--- config.mk ---
export PLATFORM = asap7
export DESIGN_NAME = burst_read_controller
export DESIGN_NICKNAME = d
export VERILOG_FILES = /design/src/rtl/mem_rd_pkg.sv /design/src/rtl/rd_skid_fifo.sv /design/src/rtl/burst_read_controller.sv
export SDC_FILE = /design/constraint.sdc
export NUM_CORES = 1
export LEC_CHECK = 0
export ABC_AREA = 1
export BUFFER_PORTS_ARGS = -buffer_cell BUFx4_ASAP7_75t_R
export CAP_MARGIN = 30
export CORE_AREA = 1 1 14.4 14.6
export CORNER = WC
export DETAILED_ROUTE_END_ITERATION = 10
export DIE_AREA = 0 0 15.4 15.6
export PLACE_DENSITY = 0.53
export SETUP_SLACK_MARGIN = 30.0
export SLEW_MARGIN = 15
export SYNTH_ARGS = -nofsm -noshare
export SYNTH_HDL_FRONTEND = slang
export SYNTH_HIERARCHICAL = 1
export SYNTH_MINIMUM_KEEP_SIZE = 0
export SYNTH_SLANG_ARGS = --single-unit
--- constraint.sdc ---
# times in ps, capacitances in fF
create_clock -name clk_in -period 900 [get_ports clk_in]
set_input_delay 180 -clock clk_in [delete_from_list [all_inputs] [get_ports clk_in]]
set_output_delay 180 -clock clk_in [all_outputs]
set_load 10 [all_outputs]
--- src/rtl/mem_rd_pkg.sv ---
// Shared types and sizing for the burst read engine.
//   state_t   : controller FSM states
//   BUF_DEPTH : depth of the return-data skid FIFO
//   CNT_W     : width of a FIFO occupancy count (0..BUF_DEPTH)
//   PTR_W     : width of a FIFO read/write pointer
//   OCC_W     : width of buffered + in-flight occupancy arithmetic
package mem_rd_pkg;

   typedef enum logic [1:0] {
      IDLE  = 2'd0,
      READ  = 2'd1,
      DRAIN = 2'd2
   } state_t;

   localparam int unsigned BUF_DEPTH = 2;
   localparam int unsigned CNT_W     = $clog2(BUF_DEPTH + 1);
   localparam int unsigned PTR_W     = $clog2(BUF_DEPTH);
   localparam int unsigned OCC_W     = CNT_W + 1;

endpackage

--- src/rtl/rd_skid_fifo.sv ---
// Two-entry FIFO that captures memory read data and presents it as a stream head.
//   clk_in, rst_n_in : clock, async active-low reset
//   push_in, wdata_in: write one word
//   pop_in           : remove head word (ignored when empty)
//   flush_in         : discard all contents (wins over push/pop)
//   rdata_out        : current head word
//   count_out        : number of stored words
module rd_skid_fifo
   import mem_rd_pkg::*;
#(
   parameter int unsigned DATA_W = 8
) (
   input  logic              clk_in,
   input  logic              rst_n_in,
   input  logic              push_in,
   input  logic              pop_in,
   input  logic              flush_in,
   input  logic [DATA_W-1:0] wdata_in,
   output logic [DATA_W-1:0] rdata_out,
   output logic [CNT_W-1:0]  count_out
);

   logic [DATA_W-1:0] mem_q [BUF_DEPTH];
   logic [PTR_W-1:0]  wr_ptr_q;
   logic [PTR_W-1:0]  rd_ptr_q;
   logic [CNT_W-1:0]  count_q;
   logic              do_pop;
   logic              full;

   assign do_pop    = pop_in && (count_q != '0);
   assign full      = (count_q == CNT_W'(BUF_DEPTH));
   assign rdata_out = mem_q[rd_ptr_q];
   assign count_out = count_q;

   // Storage and pointers; depth is a power of two so pointers wrap naturally.
   always_ff @(posedge clk_in or negedge rst_n_in) begin
      if (!rst_n_in) begin
         mem_q    <= '{default: '0};
         wr_ptr_q <= '0;
         rd_ptr_q <= '0;
         count_q  <= '0;
      end else if (flush_in) begin
         wr_ptr_q <= '0;
         rd_ptr_q <= '0;
         count_q  <= '0;
      end else begin
         if (push_in) begin
            mem_q[wr_ptr_q] <= wdata_in;
            wr_ptr_q        <= wr_ptr_q + PTR_W'(1);
         end
         if (do_pop) begin
            rd_ptr_q <= rd_ptr_q + PTR_W'(1);
         end
         count_q <= count_q + CNT_W'(push_in) - CNT_W'(do_pop);
      end
   end

   // The controller's issue throttle must make an overflow impossible.
   a_no_overflow : assert property (@(posedge clk_in) disable iff (!rst_n_in)
      !(push_in && !flush_in && !do_pop && full))
      else $error("rd_skid_fifo overflow");

endmodule

--- src/rtl/burst_read_controller.sv ---
// Burst read engine: issues sequential reads to a 1-cycle-latency memory port
// and returns the words as a valid/ready stream with full backpressure.
//   clk_in, rst_n_in          : clock, async active-low reset
//   start_in, addr_in, len_in : burst request (sampled in IDLE only)
//   abort_in                  : synchronous cancel of an active burst
//   mem_re_out, mem_addr_out  : memory read port
//   mem_rdata_in              : read data, valid the cycle after mem_re_out
//   dout_out, valid_out, ready_in, last_out : output stream
//   busy_out, done_out        : burst status and completion pulse
module burst_read_controller
   import mem_rd_pkg::*;
#(
   parameter int unsigned DATA_W = 8,
   parameter int unsigned ADDR_W = 4,
   parameter int unsigned LEN_W  = 5
) (
   input  logic              clk_in,
   input  logic              rst_n_in,
   input  logic              start_in,
   input  logic [ADDR_W-1:0] addr_in,
   input  logic [LEN_W-1:0]  len_in,
   input  logic              abort_in,
   output logic              mem_re_out,
   output logic [ADDR_W-1:0] mem_addr_out,
   input  logic [DATA_W-1:0] mem_rdata_in,
   output logic [DATA_W-1:0] dout_out,
   output logic              valid_out,
   input  logic              ready_in,
   output logic              last_out,
   output logic              busy_out,
   output logic              done_out
);

   state_t            state_q;
   logic [ADDR_W-1:0] next_addr_q;
   logic [ADDR_W-1:0] last_addr_q;
   logic [LEN_W-1:0]  len_q;
   logic [LEN_W-1:0]  issued_q;
   logic [LEN_W-1:0]  popped_q;
   logic              inflight_q;
   logic              done_q;

   logic [CNT_W-1:0]  buf_count;
   logic [OCC_W-1:0]  occupancy;
   logic              pop;
   logic              issue;
   logic              flush;

   // Words held after this cycle: buffered plus in-flight minus the one leaving.
   assign pop       = valid_out && ready_in;
   assign occupancy = OCC_W'(buf_count) + OCC_W'(inflight_q) - OCC_W'(pop);
   assign issue     = (state_q == READ) && (issued_q < len_q)
                      && (occupancy < OCC_W'(BUF_DEPTH));
   assign flush     = abort_in && (state_q != IDLE);

   // Address port shows the word being issued, otherwise the last one issued.
   assign mem_re_out   = issue;
   assign mem_addr_out = issue ? next_addr_q : last_addr_q;

   assign valid_out = (buf_count != '0);
   assign last_out  = valid_out && (popped_q == len_q - LEN_W'(1));
   assign busy_out  = (state_q != IDLE);
   assign done_out  = done_q;

   rd_skid_fifo #(
      .DATA_W (DATA_W)
   ) u_fifo (
      .clk_in    (clk_in),
      .rst_n_in  (rst_n_in),
      .push_in   (inflight_q),
      .pop_in    (pop),
      .flush_in  (flush),
      .wdata_in  (mem_rdata_in),
      .rdata_out (dout_out),
      .count_out (buf_count)
   );

   // Burst FSM, counters and in-flight tracking.
   always_ff @(posedge clk_in or negedge rst_n_in) begin
      if (!rst_n_in) begin
         state_q     <= IDLE;
         next_addr_q <= '0;
         last_addr_q <= '0;
         len_q       <= '0;
         issued_q    <= '0;
         popped_q    <= '0;
         inflight_q  <= 1'b0;
         done_q      <= 1'b0;
      end else begin
         done_q     <= 1'b0;
         inflight_q <= issue;
         if (issue) begin
            next_addr_q <= next_addr_q + ADDR_W'(1);
            last_addr_q <= next_addr_q;
            issued_q    <= issued_q + LEN_W'(1);
         end
         if (pop) begin
            popped_q <= popped_q + LEN_W'(1);
         end

         case (state_q)
            IDLE: begin
               if (start_in && !abort_in) begin
                  if (len_in == '0) begin
                     done_q <= 1'b1;
                  end else begin
                     state_q     <= READ;
                     len_q       <= len_in;
                     next_addr_q <= addr_in;
                     issued_q    <= '0;
                     popped_q    <= '0;
                  end
               end
            end
            READ: begin
               if (abort_in) begin
                  state_q    <= IDLE;
                  inflight_q <= 1'b0;
               end else if (issue && (issued_q + LEN_W'(1) == len_q)) begin
                  state_q <= DRAIN;
               end
            end
            DRAIN: begin
               if (abort_in) begin
                  state_q    <= IDLE;
                  inflight_q <= 1'b0;
               end else if (occupancy == '0) begin
                  state_q <= IDLE;
                  done_q  <= 1'b1;
               end
            end
            default: state_q <= IDLE;
         endcase
      end
   end

endmodule

==> impl_metrics.tcl, run 1 <==
set metrics [dict create \
    finalCritPeriodShare_pct 84.03 \
    hold-worst-slack_ps 94.14 \
    post_cts.repair.setup_buffers 0 \
    pin_count_of_the_biggest_net_entering_global_routing 48 \
    hold_viol_final 0 \
    final_critical_period_ps 756.3 \
    fp-row-count 50 \
    dieWidth_um 15.40 \
    globalRoutem2Util_pct 9.147 \
    worstSetupStartpointType "flop" \
    holdCritStartpoint "state_q[1]" \
    skew_ps 5.423 \
    rsz0062_at_grt "false" \
    grt_pass1_wl_um 1297 \
    grtUsagem3_pct 8.364 \
    layoutNonFillerInstCount 489 \
    synth_seq_cells 47 \
    routedWlPerCell_um 1.605 \
    vias 2747 \
    n_diodes 0 \
    mappedNetlistArea_sq_um 43.96 \
    peakVddDrop_v 0.001132 \
    cts_resized 0 \
    worst_setup_hold_path_clk_slew_ps 41 \
    worstPathRequired_ps 720 \
    synthToLayoutAreaGrowth_pct 16.88 \
    synthesis.area_per_instance_sq_um 0.1409 \
    cts_tree "built" \
    worst-r2r-setup-slack_ps 351 \
    viasPerCell 5.618 \
    place.detailed.hpwl_um 580.2 \
    htree_levels 2 \
    power_per_cell_area_nw_per_um2 5797 \
    synthCells 312 \
    drcViolationCount 0 \
    final_net_count 410 \
    yosysWarningCount 33 \
    starting_utilization_of_the_core_area_pct 24.41 \
    setup_viol 0 \
    timing.final.ws_setup_ps 143.7 \
    p_leak_nw 455.3 \
    cts_hold_buffers 0 \
    detailedRoute.firstPassIterationCount 3 \
    timing_worst_slew_pin_value_ps 229.2 \
    cts_root_buffer "BUFx4_ASAP7_75t_R" \
    worst_slew_slack_as_a_fraction_of_its_limit_pct 28.36 \
    overflow 0 \
    layout.cell_area.non_filler_sq_um 51.38 \
    crit_path_class "reg2out" \
    fp.coreArea_sq_um 180.1 \
    grt-busiest-layer "M2" \
    track_usage_pct 4.162 \
    worstSkewPairLatency_ps 85 \
    detailed_place.area_sq_um 50.52 \
    die-area_sq_um 240.2 \
    run_status "finished, final reports clean" \
    io_buffer_count 38 \
    synth_seq_area_share_pct 40.53 \
    place_inst 481 \
    drt.antenna.violating_nets 0 \
    clkSinkCount 47 \
    vias_in_the_first_global_route 2714 \
    ctsLongestPathBuffers 2 \
    fin_tns_setup_ps 0 \
    drive_gt1_share_pct 25.45 \
    worstHoldPathType "reg2reg" \
    yosys.cell_types.count 35 \
    kind_of_end_point_of_the_critical_path "primary output" \
    routed_wirelength_um 785 \
    design.portCount 39 \
    timing_max_transition_violations_final 0 \
    dr.first_iter.drc_count 50 \
    crit_path_max_fanout 13 \
    routabilityCongestion 0.5432 \
    worst_ep_arrival_time_ps 576 \
    pre_cts_setup_slack_ps 212.3 \
    setup.worst_path.start "u_fifo/count_out[0]" \
    max_cap_violations 0 \
    cts_inserted_buffers 5 \
    clock.fmax_ghz 1.322 \
    floorplan.die.height_um 15.60 \
    regToRegStartpoint "u_fifo/count_out[0]" \
    use_m4_pct 1.465 \
]
-- layout by cell type, fill, tap and decap left out, drive strengths merged --
master      n
NOR3        3
OAI21      13
AND4        1
TIEHI      47
OR4         1
AOI211      3
XNOR2       3
AO21       33
NOR2       41
AO22        1
NAND3       6
AND3       16
AND2       13
NAND2      27
BUF        47
XOR2       12
OR3         1
MAJ         1
DFFASRHQN  47
OR2         1
OA21        4
AOI22       4
AOI21      20
AO32        1
INV        43
-- metrics by stage --
step | total power [mW] | utilization, %
3_3_place_gp | 0.2707 | 28.06
4_1_cts | 0.3011 | 28.53
5_1_grt | 0.3108 | 28.53
3_5_place_dp | 0.2718 | 28.06
6_report | 0.2978 | 28.53
2_1_floorplan | 0.2489 | -
-- cells by family after synthesis --
kind of cell	Yosys count	share of synthesized area, %
buffers and inverters	58	9.917
AO/OA/AOI/OAI	79	19.47
AND/OR/NAND/NOR	110	24.11
adder cells (fa/ha/maj)	1	0.2985
flip-flops	47	40.53
XOR/XNOR	15	5.473
other	2	0.1990
-- cells in the mapped netlist --
library cell | count | area, sq um
AO32x1_ASAP7_75t_R | 1 | 0.1166
DFFASRHQNx1_ASAP7_75t_R | 47 | 17.82
XOR2x2_ASAP7_75t_R | 12 | 1.925
AO21x1_ASAP7_75t_R | 29 | 2.537
AOI21x1_ASAP7_75t_R | 20 | 2.333
OR4x1_ASAP7_75t_R | 1 | 0.1021
NOR2x2_ASAP7_75t_R | 2 | 0.2916
AND2x2_ASAP7_75t_R | 13 | 1.137
BUFx4f_ASAP7_75t_R | 2 | 0.2333
AND4x1_ASAP7_75t_R | 1 | 0.1021
AO21x2_ASAP7_75t_R | 4 | 0.4082
INVx1_ASAP7_75t_R | 34 | 1.487
BUFx3_ASAP7_75t_R | 1 | 0.08748
INVx3_ASAP7_75t_R | 1 | 0.07290
OA21x2_ASAP7_75t_R | 4 | 0.4082
BUFx6f_ASAP7_75t_R | 7 | 1.021
OAI21x1_ASAP7_75t_R | 13 | 1.516
NAND2x1_ASAP7_75t_R | 24 | 2.100
OR3x1_ASAP7_75t_R | 1 | 0.08748
NOR3x1_ASAP7_75t_R | 3 | 0.4811
BUFx12f_ASAP7_75t_R | 3 | 0.7873
AOI211x1_ASAP7_75t_R | 3 | 0.5249
TIEHIx1_ASAP7_75t_R | 2 | 0.08748
AND3x1_ASAP7_75t_R | 16 | 1.400
AO22x1_ASAP7_75t_R | 1 | 0.1312
NOR2x1_ASAP7_75t_R | 39 | 3.412
INVx2_ASAP7_75t_R | 6 | 0.3499
OR2x2_ASAP7_75t_R | 1 | 0.08748
INVx4_ASAP7_75t_R | 2 | 0.1750
NAND2x2_ASAP7_75t_R | 3 | 0.4374
AOI22x1_ASAP7_75t_R | 4 | 0.5832
NAND3x1_ASAP7_75t_R | 6 | 0.9623
MAJx2_ASAP7_75t_R | 1 | 0.1312
BUFx2_ASAP7_75t_R | 2 | 0.1458
XNOR2x2_ASAP7_75t_R | 3 | 0.4811
-- power by group --
part	internal (mW)	total (mW)	leakage, nW	switching (mW)
sequential	0.0716	0.0924	106	0.0207
clock	0.0132	0.0287	14.4	0.0155
combinational	0.0739	0.177	334	0.103
-- registers in the layout, summed over array words and instances, names as in the netlist --
register,count
u_fifo/mem_q,16
issued_q,5
len_q,5
popped_q,5
last_addr_q,4
next_addr_q,4
state_q,2
u_fifo/count_out,2
done_out,1
inflight_q,1
u_fifo/rd_ptr_q,1
u_fifo/wr_ptr_q,1
-- worst paths after layout --
path,to,cells past startpoint
worst max-delay path,mem_addr_out[3],11
worst max register to register,next_addr_q[1],11
min in group asynchronous,u_fifo/mem_q[7],1
worst min-delay path,state_q[1],1
max in group asynchronous,issued_q[3],1
worst min register to register,state_q[1],1
-- worst max-delay path: stages (launching register included) --
cell and delay (ps):
DFFASRHQNx1_ASAP7_75t_R 115, INVx1_ASAP7_75t_R 52, INVx2_ASAP7_75t_R 29, NAND2x2_ASAP7_75t_R 24, NAND2x2_ASAP7_75t_R 27, OAI21x1_ASAP7_75t_R 19, AOI21x1_ASAP7_75t_R 25, OAI21x1_ASAP7_75t_R 33
INVx4_ASAP7_75t_R 38, NOR2x1_ASAP7_75t_R 25, AO21x1_ASAP7_75t_R 39, BUFx4_ASAP7_75t_R 57
-- per-layer routing --
metal	wire length, um	vias up
M7	0	-
M6	0	0
M5	26	0
M4	42	24
M3	384	90
M2	332	1533
M1	-	1100
-- layout make-up --
| class | instances | area (sq um) |
|---|---|---|
| Tap cell | 100 | 2.916 |
| Sequential cell | 47 | 17.82 |
| Timing Repair Buffer | 39 | 3.951 |
| Fill cell | 838 | 128.7 |
| Inverter | 43 | 2.085 |
| Multi-Input combinational cell | 205 | 21.70 |
| Tie cell | 47 | 2.056 |
| Clock buffer | 8 | 0.8602 |
(Power assumes the default switching activity.)
==> run 2, diff against run 1 <==
- clock period: 900 -> 715 ps (I/O delays scaled with it)
==> run 2 against run 1 <==
Net effect:
- critical path depth is the same
- critical path type unchanged
- non-clock buffer count up 12
- clock skew grew 0.34 ps
- hold slack lost 17 ps
- wire length is 4.8% higher
- sequential share of layout area shrank 0.79 points
==> impl_metrics.tcl, run 2 (synthesis gave the netlist of run 1 again) <==
set metrics [dict create \
    run_status "finished, final reports clean" \
    detailed_place.area_sq_um 50.59 \
    peakVddDrop_v 0.001522 \
    timing_worst_slew_pin_value_ps 227.9 \
    r2r_end "next_addr_q[1]" \
    fp.coreArea_sq_um 180.1 \
    timing_max_transition_violations_final 0 \
    cts_root_buffer "BUFx4_ASAP7_75t_R" \
    worst_setup_hold_path_clk_slew_ps 40 \
    critical_path.cell_chain "INVx2 > INVx2 > NAND2x2 > NAND2x2 > OAI21x1 > AOI21x1 > OAI21x1 > INVx4 > NOR2x1 > AO21x1 > BUFx4" \
    cp_top_family "buffers and inverters" \
    n_diodes 0 \
    worstSkewPairLatency_ps 86 \
    largest_register_ffs 16 \
    fp-row-count 50 \
    final_net_count 423 \
    cts_inserted_buffers 5 \
    worst_slew_slack_as_a_fraction_of_its_limit_pct 28.77 \
    crit_path_class "reg2out" \
    cts_tree "built" \
    multi_input_area_sq_um 21.70 \
    finalPower_mw 0.3866 \
    ctsLongestPathBuffers 2 \
    skew_ps 5.760 \
    design.portCount 39 \
    timing.critical_path.slowest_cell_delay_ps 101 \
    routed_wirelength_um 823 \
    seqCellArea_sq_um 17.82 \
    worst-r2r-setup-slack_ps 209 \
    viasPerCell 5.564 \
    regToRegStartpoint "len_q[3]" \
    critical_path.n_buffers_inverters 4 \
    vias 2793 \
    wl_m3_um 405 \
    finalCritPeriodShare_pct 92.84 \
    reg2reg_depth 8 \
    place.detailed.hpwl_um 597.1 \
    worstHoldEndpoint "inflight_q" \
    htree_levels 2 \
    pre_cts_setup_slack_ps 92.03 \
    clock.fmax_ghz 1.507 \
    max_cap_violations 0 \
    rsz0062_at_grt "true" \
    track_usage_pct 4.288 \
    final.fill_count 828 \
    dieWidth_um 15.40 \
    slowest_stage "DFFASRHQNx1_ASAP7_75t_R" \
    detailedRoute.firstPassIterationCount 4 \
    routedWlPerCell_um 1.639 \
    fin_tns_setup_ps 0 \
    drcViolationCount 0 \
    io_buffer_count 38 \
    kind_of_end_point_of_the_critical_path "primary output" \
    overflow 0 \
    power_per_cell_area_nw_per_um2 7352 \
    timing.final.ws_setup_ps 51.22 \
    p_leak_nw 481.2 \
    routed_length_on_m2_um 340 \
    die-area_sq_um 240.2 \
    clkSinkCount 47 \
    vias_in_the_first_global_route 2717 \
    worstHoldPathType "in2reg" \
    worst_ep_arrival_time_ps 521 \
    hold_viol_final 0 \
    worstPathRequired_ps 572 \
    grt_pass1_wl_um 1326 \
    final_critical_period_ps 663.8 \
    m4_wirelength_um 42 \
    routabilityCongestion 0.5317 \
    most-common-layout-cells "DFFASRHQNx1_ASAP7_75t_R, TIEHIx1_ASAP7_75t_R, BUFx4_ASAP7_75t_R" \
    crit_path_max_fanout 7 \
    drive_gt1_share_pct 28.61 \
    starting_utilization_of_the_core_area_pct 24.41 \
    top_register "u_fifo/mem_q" \
    dr.first_iter.drc_count 84 \
    worstSetupStartpointType "flop" \
    drt.antenna.violating_nets 0 \
    pin_count_of_the_biggest_net_entering_global_routing 48 \
    setup_viol 0 \
    holdCritStartpoint "abort_in" \
    synthToLayoutAreaGrowth_pct 19.60 \
    floorplan.die.height_um 15.60 \
    layout.cell_area.non_filler_sq_um 52.58 \
    timing.hold.worst_path_depth 2 \
]
-- run 2: how the worst max path moves through the flow --
stage,from,to,cells past startpoint
after detailed placement,u_fifo/count_out[0],mem_addr_out[1],11
after global routing,u_fifo/count_out[1],mem_addr_out[1],11
after global placement,u_fifo/count_out[0],mem_addr_out[1],11
after CTS,u_fifo/count_out[1],mem_addr_out[1],11
after floorplan,u_fifo/count_out[0],mem_addr_out[0],10
final,u_fifo/count_out[1],mem_addr_out[1],11
-- run 2: timing repair --
| action | CTS | global route |
|---|---|---|
| gates resized for setup | 1 | 5 |
| setup buffers | 2 | 9 |
| cloned | 0 | 1 |
| endpoints found under the setup margin | 4 | 4 |
| hold buffers | 0 | 0 |
-- run 2: stage by stage --
step,util [%],hold slack (ps),cells
2_1_floorplan,-,90.03,357
3_3_place_gp,28.10,95.45,482
3_5_place_dp,28.10,96.16,482
4_1_cts,28.72,73.89,492
5_1_grt,29.20,71.61,502
6_report,29.20,77.41,502
-- run 2: power by group --
| group | leakage, nW | switching (mW) | internal (mW) | total, mW |
|---|---|---|---|---|
| Combinational | 358 | 0.135 | 0.0983 | 0.233 |
| Sequential | 106 | 0.0239 | 0.0900 | 0.114 |
| Clock | 16.9 | 0.0206 | 0.0186 | 0.0392 |
| Total | 481 | 0.179 | 0.207 | 0.387 |
-- run 2: final cells by class --
cell class	instances	area share, %
multi-input combinational	205	41.26
sequential	47	33.89
timing repair buffer	51	9.401
tap	100	5.546
inverter	43	4.049
tie	47	3.910
clock buffer	7	1.692
clock inverter	1	0.1387
timing repair inverter	1	0.1109
-- run 2: routing by layer --
| layer | track usage, % | share of wire, % | up-vias |
|---|---|---|---|
| M7 | 0 | 0 | - |
| M6 | 0 | 0 | 0 |
| M5 | 1.594 | 4.1 | 0 |
| M4 | 1.352 | 5.1 | 25 |
| M3 | 8.527 | 49 | 83 |
| M2 | 9.455 | 41 | 1559 |
| M1 | - | - | 1126 |
==> run 3, diff against run 2 <==
- BUFFER_PORTS_ARGS: -buffer_cell BUFx4_ASAP7_75t_R -> unset
- DONT_BUFFER_PORTS: unset -> 1
- PLACE_DENSITY: 0.53 -> 0.51
==> run 3 against run 2 <==
Net effect:
- power fell by 6.8%
- clock skew fell by 0.51 ps
- register-to-register slack got worse by 6 ps
- wire length fell by 1.2%
- clock-buffer cell count rose by 1
- maximum frequency fell by 0.27%
- critical endpoint unchanged
==> impl_metrics.tcl, run 3 (synthesis gave the netlist of run 1 again) <==
set metrics [dict create \
    overflow 0 \
    layoutNonFillerInstCount 462 \
    worstPathRequired_ps 572 \
    finalPower_mw 0.3602 \
    cts_inserted_buffers 5 \
    timing.critical_path.slowest_cell_delay_ps 127 \
    setup_viol 0 \
    most-common-layout-cells "DFFASRHQNx1_ASAP7_75t_R, TIEHIx1_ASAP7_75t_R, NOR2x1_ASAP7_75t_R" \
    reg2reg_depth 8 \
    skew_ps 5.250 \
    worstHoldPathType "in2async" \
    clkSinkCount 47 \
    peakVddDrop_v 0.001480 \
    worst_setup_hold_path_clk_slew_ps 40 \
    multi_input_area_sq_um 21.80 \
    routed_wirelength_um 813 \
    run_status "finished, final reports clean" \
    regToRegStartpoint "len_q[3]" \
    dr.first_iter.drc_count 41 \
    timing_max_transition_violations_final 0 \
    routabilityCongestion 0.5467 \
    ctsLongestPathBuffers 2 \
    n_diodes 0 \
    track_usage_pct 4.275 \
    critical_path.cell_chain "INVx1 > NAND2x1 > MAJx2 > NOR2x1 > OAI21x1 > INVx5 > NOR2x2 > AO21x2" \
    hold_viol_final 0 \
    top_register "u_fifo/mem_q" \
    synthToLayoutAreaGrowth_pct 10.58 \
    crit_path_class "reg2out" \
    die-area_sq_um 240.2 \
    p_leak_nw 405.4 \
    critical_path.n_buffers_inverters 2 \
    drt.antenna.violating_nets 0 \
    detailedRoute.firstPassIterationCount 3 \
    finalCritPeriodShare_pct 93.08 \
    io_buffer_count 0 \
    place_inst 446 \
    worst_slew_slack_as_a_fraction_of_its_limit_pct 30.45 \
    dieWidth_um 15.40 \
    largest_register_ffs 16 \
    starting_utilization_of_the_core_area_pct 24.41 \
    r2r_end "next_addr_q[1]" \
    worstSetupStartpointType "flop" \
    fin_tns_setup_ps 0 \
    cts_root_buffer "BUFx4_ASAP7_75t_R" \
    max_cap_violations 0 \
    crit_path_max_fanout 8 \
    power_per_cell_area_nw_per_um2 7410 \
    wl_m3_um 388 \
    worstSkewPairLatency_ps 84 \
    rsz0062_at_grt "false" \
    seqCellArea_sq_um 17.82 \
    cts_hold_buffers 0 \
    grt_pass1_wl_um 1307 \
    cts_tree "built" \
    pin_count_of_the_biggest_net_entering_global_routing 48 \
    worst_ep_arrival_time_ps 523 \
    routedWlPerCell_um 1.760 \
    final_critical_period_ps 665.6 \
    final.fill_count 830 \
    clock.fmax_ghz 1.503 \
    floorplan.die.height_um 15.60 \
    utilization_pct 27.00 \
    fp-row-count 50 \
    kind_of_end_point_of_the_critical_path "primary output" \
    htree_levels 2 \
    drive_gt1_share_pct 21.82 \
    viasPerCell 5.721 \
    design.portCount 39 \
    vias 2643 \
    drcViolationCount 0 \
    vias_in_the_first_global_route 2529 \
    place.detailed.hpwl_um 589.8 \
    cp_top_family "flip-flops" \
    routed_length_on_m2_um 320 \
    detailed_place.area_sq_um 46.86 \
    dr.max_layer_used "M5" \
    fp.coreArea_sq_um 180.1 \
    layout.cell_area.non_filler_sq_um 48.61 \
    m4_wirelength_um 56 \
    worst-r2r-setup-slack_ps 203 \
    slowest_stage "DFFASRHQNx1_ASAP7_75t_R" \
    final_net_count 383 \
    timing_worst_slew_pin_value_ps 222.6 \
]
[run 3: cell count changes in the layout (fill, tap and decap cells not counted), sizes merged]
cell,previous run,this run
BUF,58,19
INV,45,44
[run 3: how the worst max path moves through the flow]
stage,startpoint,end,slack [ps],depth (start not counted)
after detailed placement,u_fifo/count_out[0],mem_addr_out[1],78,10
after global placement,u_fifo/count_out[0],mem_addr_out[1],87,10
final,len_q[0],mem_addr_out[1],49,8
after floorplan,u_fifo/count_out[0],mem_addr_out[0],65,10
after global routing,len_q[0],mem_addr_out[1],28,8
after CTS,u_fifo/count_out[1],mem_addr_out[1],39,10
[run 3: what timing repair did]
action,4_1_cts,5_1_grt
setup endpoints to repair,5,5
gates cloned,1,0
setup buffers,2,5
gates resized for setup,5,4
pin swaps,0,2
[run 3: routing by layer]
layer,up-vias,global-route usage (%)
M4,29,1.723
M2,1472,9.131
M3,96,8.201
M7,-,0
M6,0,0
M1,1046,-
M5,0,1.950
[run 3: area by class of cell]
| type | count | share of cell area, % |
|---|---|---|
| multi-input cells | 205 | 44.84 |
| flip-flops and latches | 47 | 36.65 |
| well taps | 100 | 5.999 |
| inverters | 43 | 4.439 |
| tie cells | 47 | 4.229 |
| clock buffers | 8 | 1.920 |
| repair buffers | 11 | 1.800 |
| repair inverters | 1 | 0.1200 |
[run 3: where the power goes]
| part | internal (mW) | leakage (nW) | switching [mW] |
|---|---|---|---|
| clock | 0.0183 | 15.8 | 0.0197 |
| combinational | 0.0785 | 283 | 0.130 |
| sequential | 0.0900 | 106 | 0.0227 |
[run 3: per-stage QoR]
stage | setup slack, ps | hold WS [ps]
2_1_floorplan | 64.74 | 90.03
3_3_place_gp | 86.57 | 94.82
3_5_place_dp | 78.15 | 96.92
4_1_cts | 38.72 | 15.86
5_1_grt | 28.19 | 10.82
6_report | 49.44 | 18.29
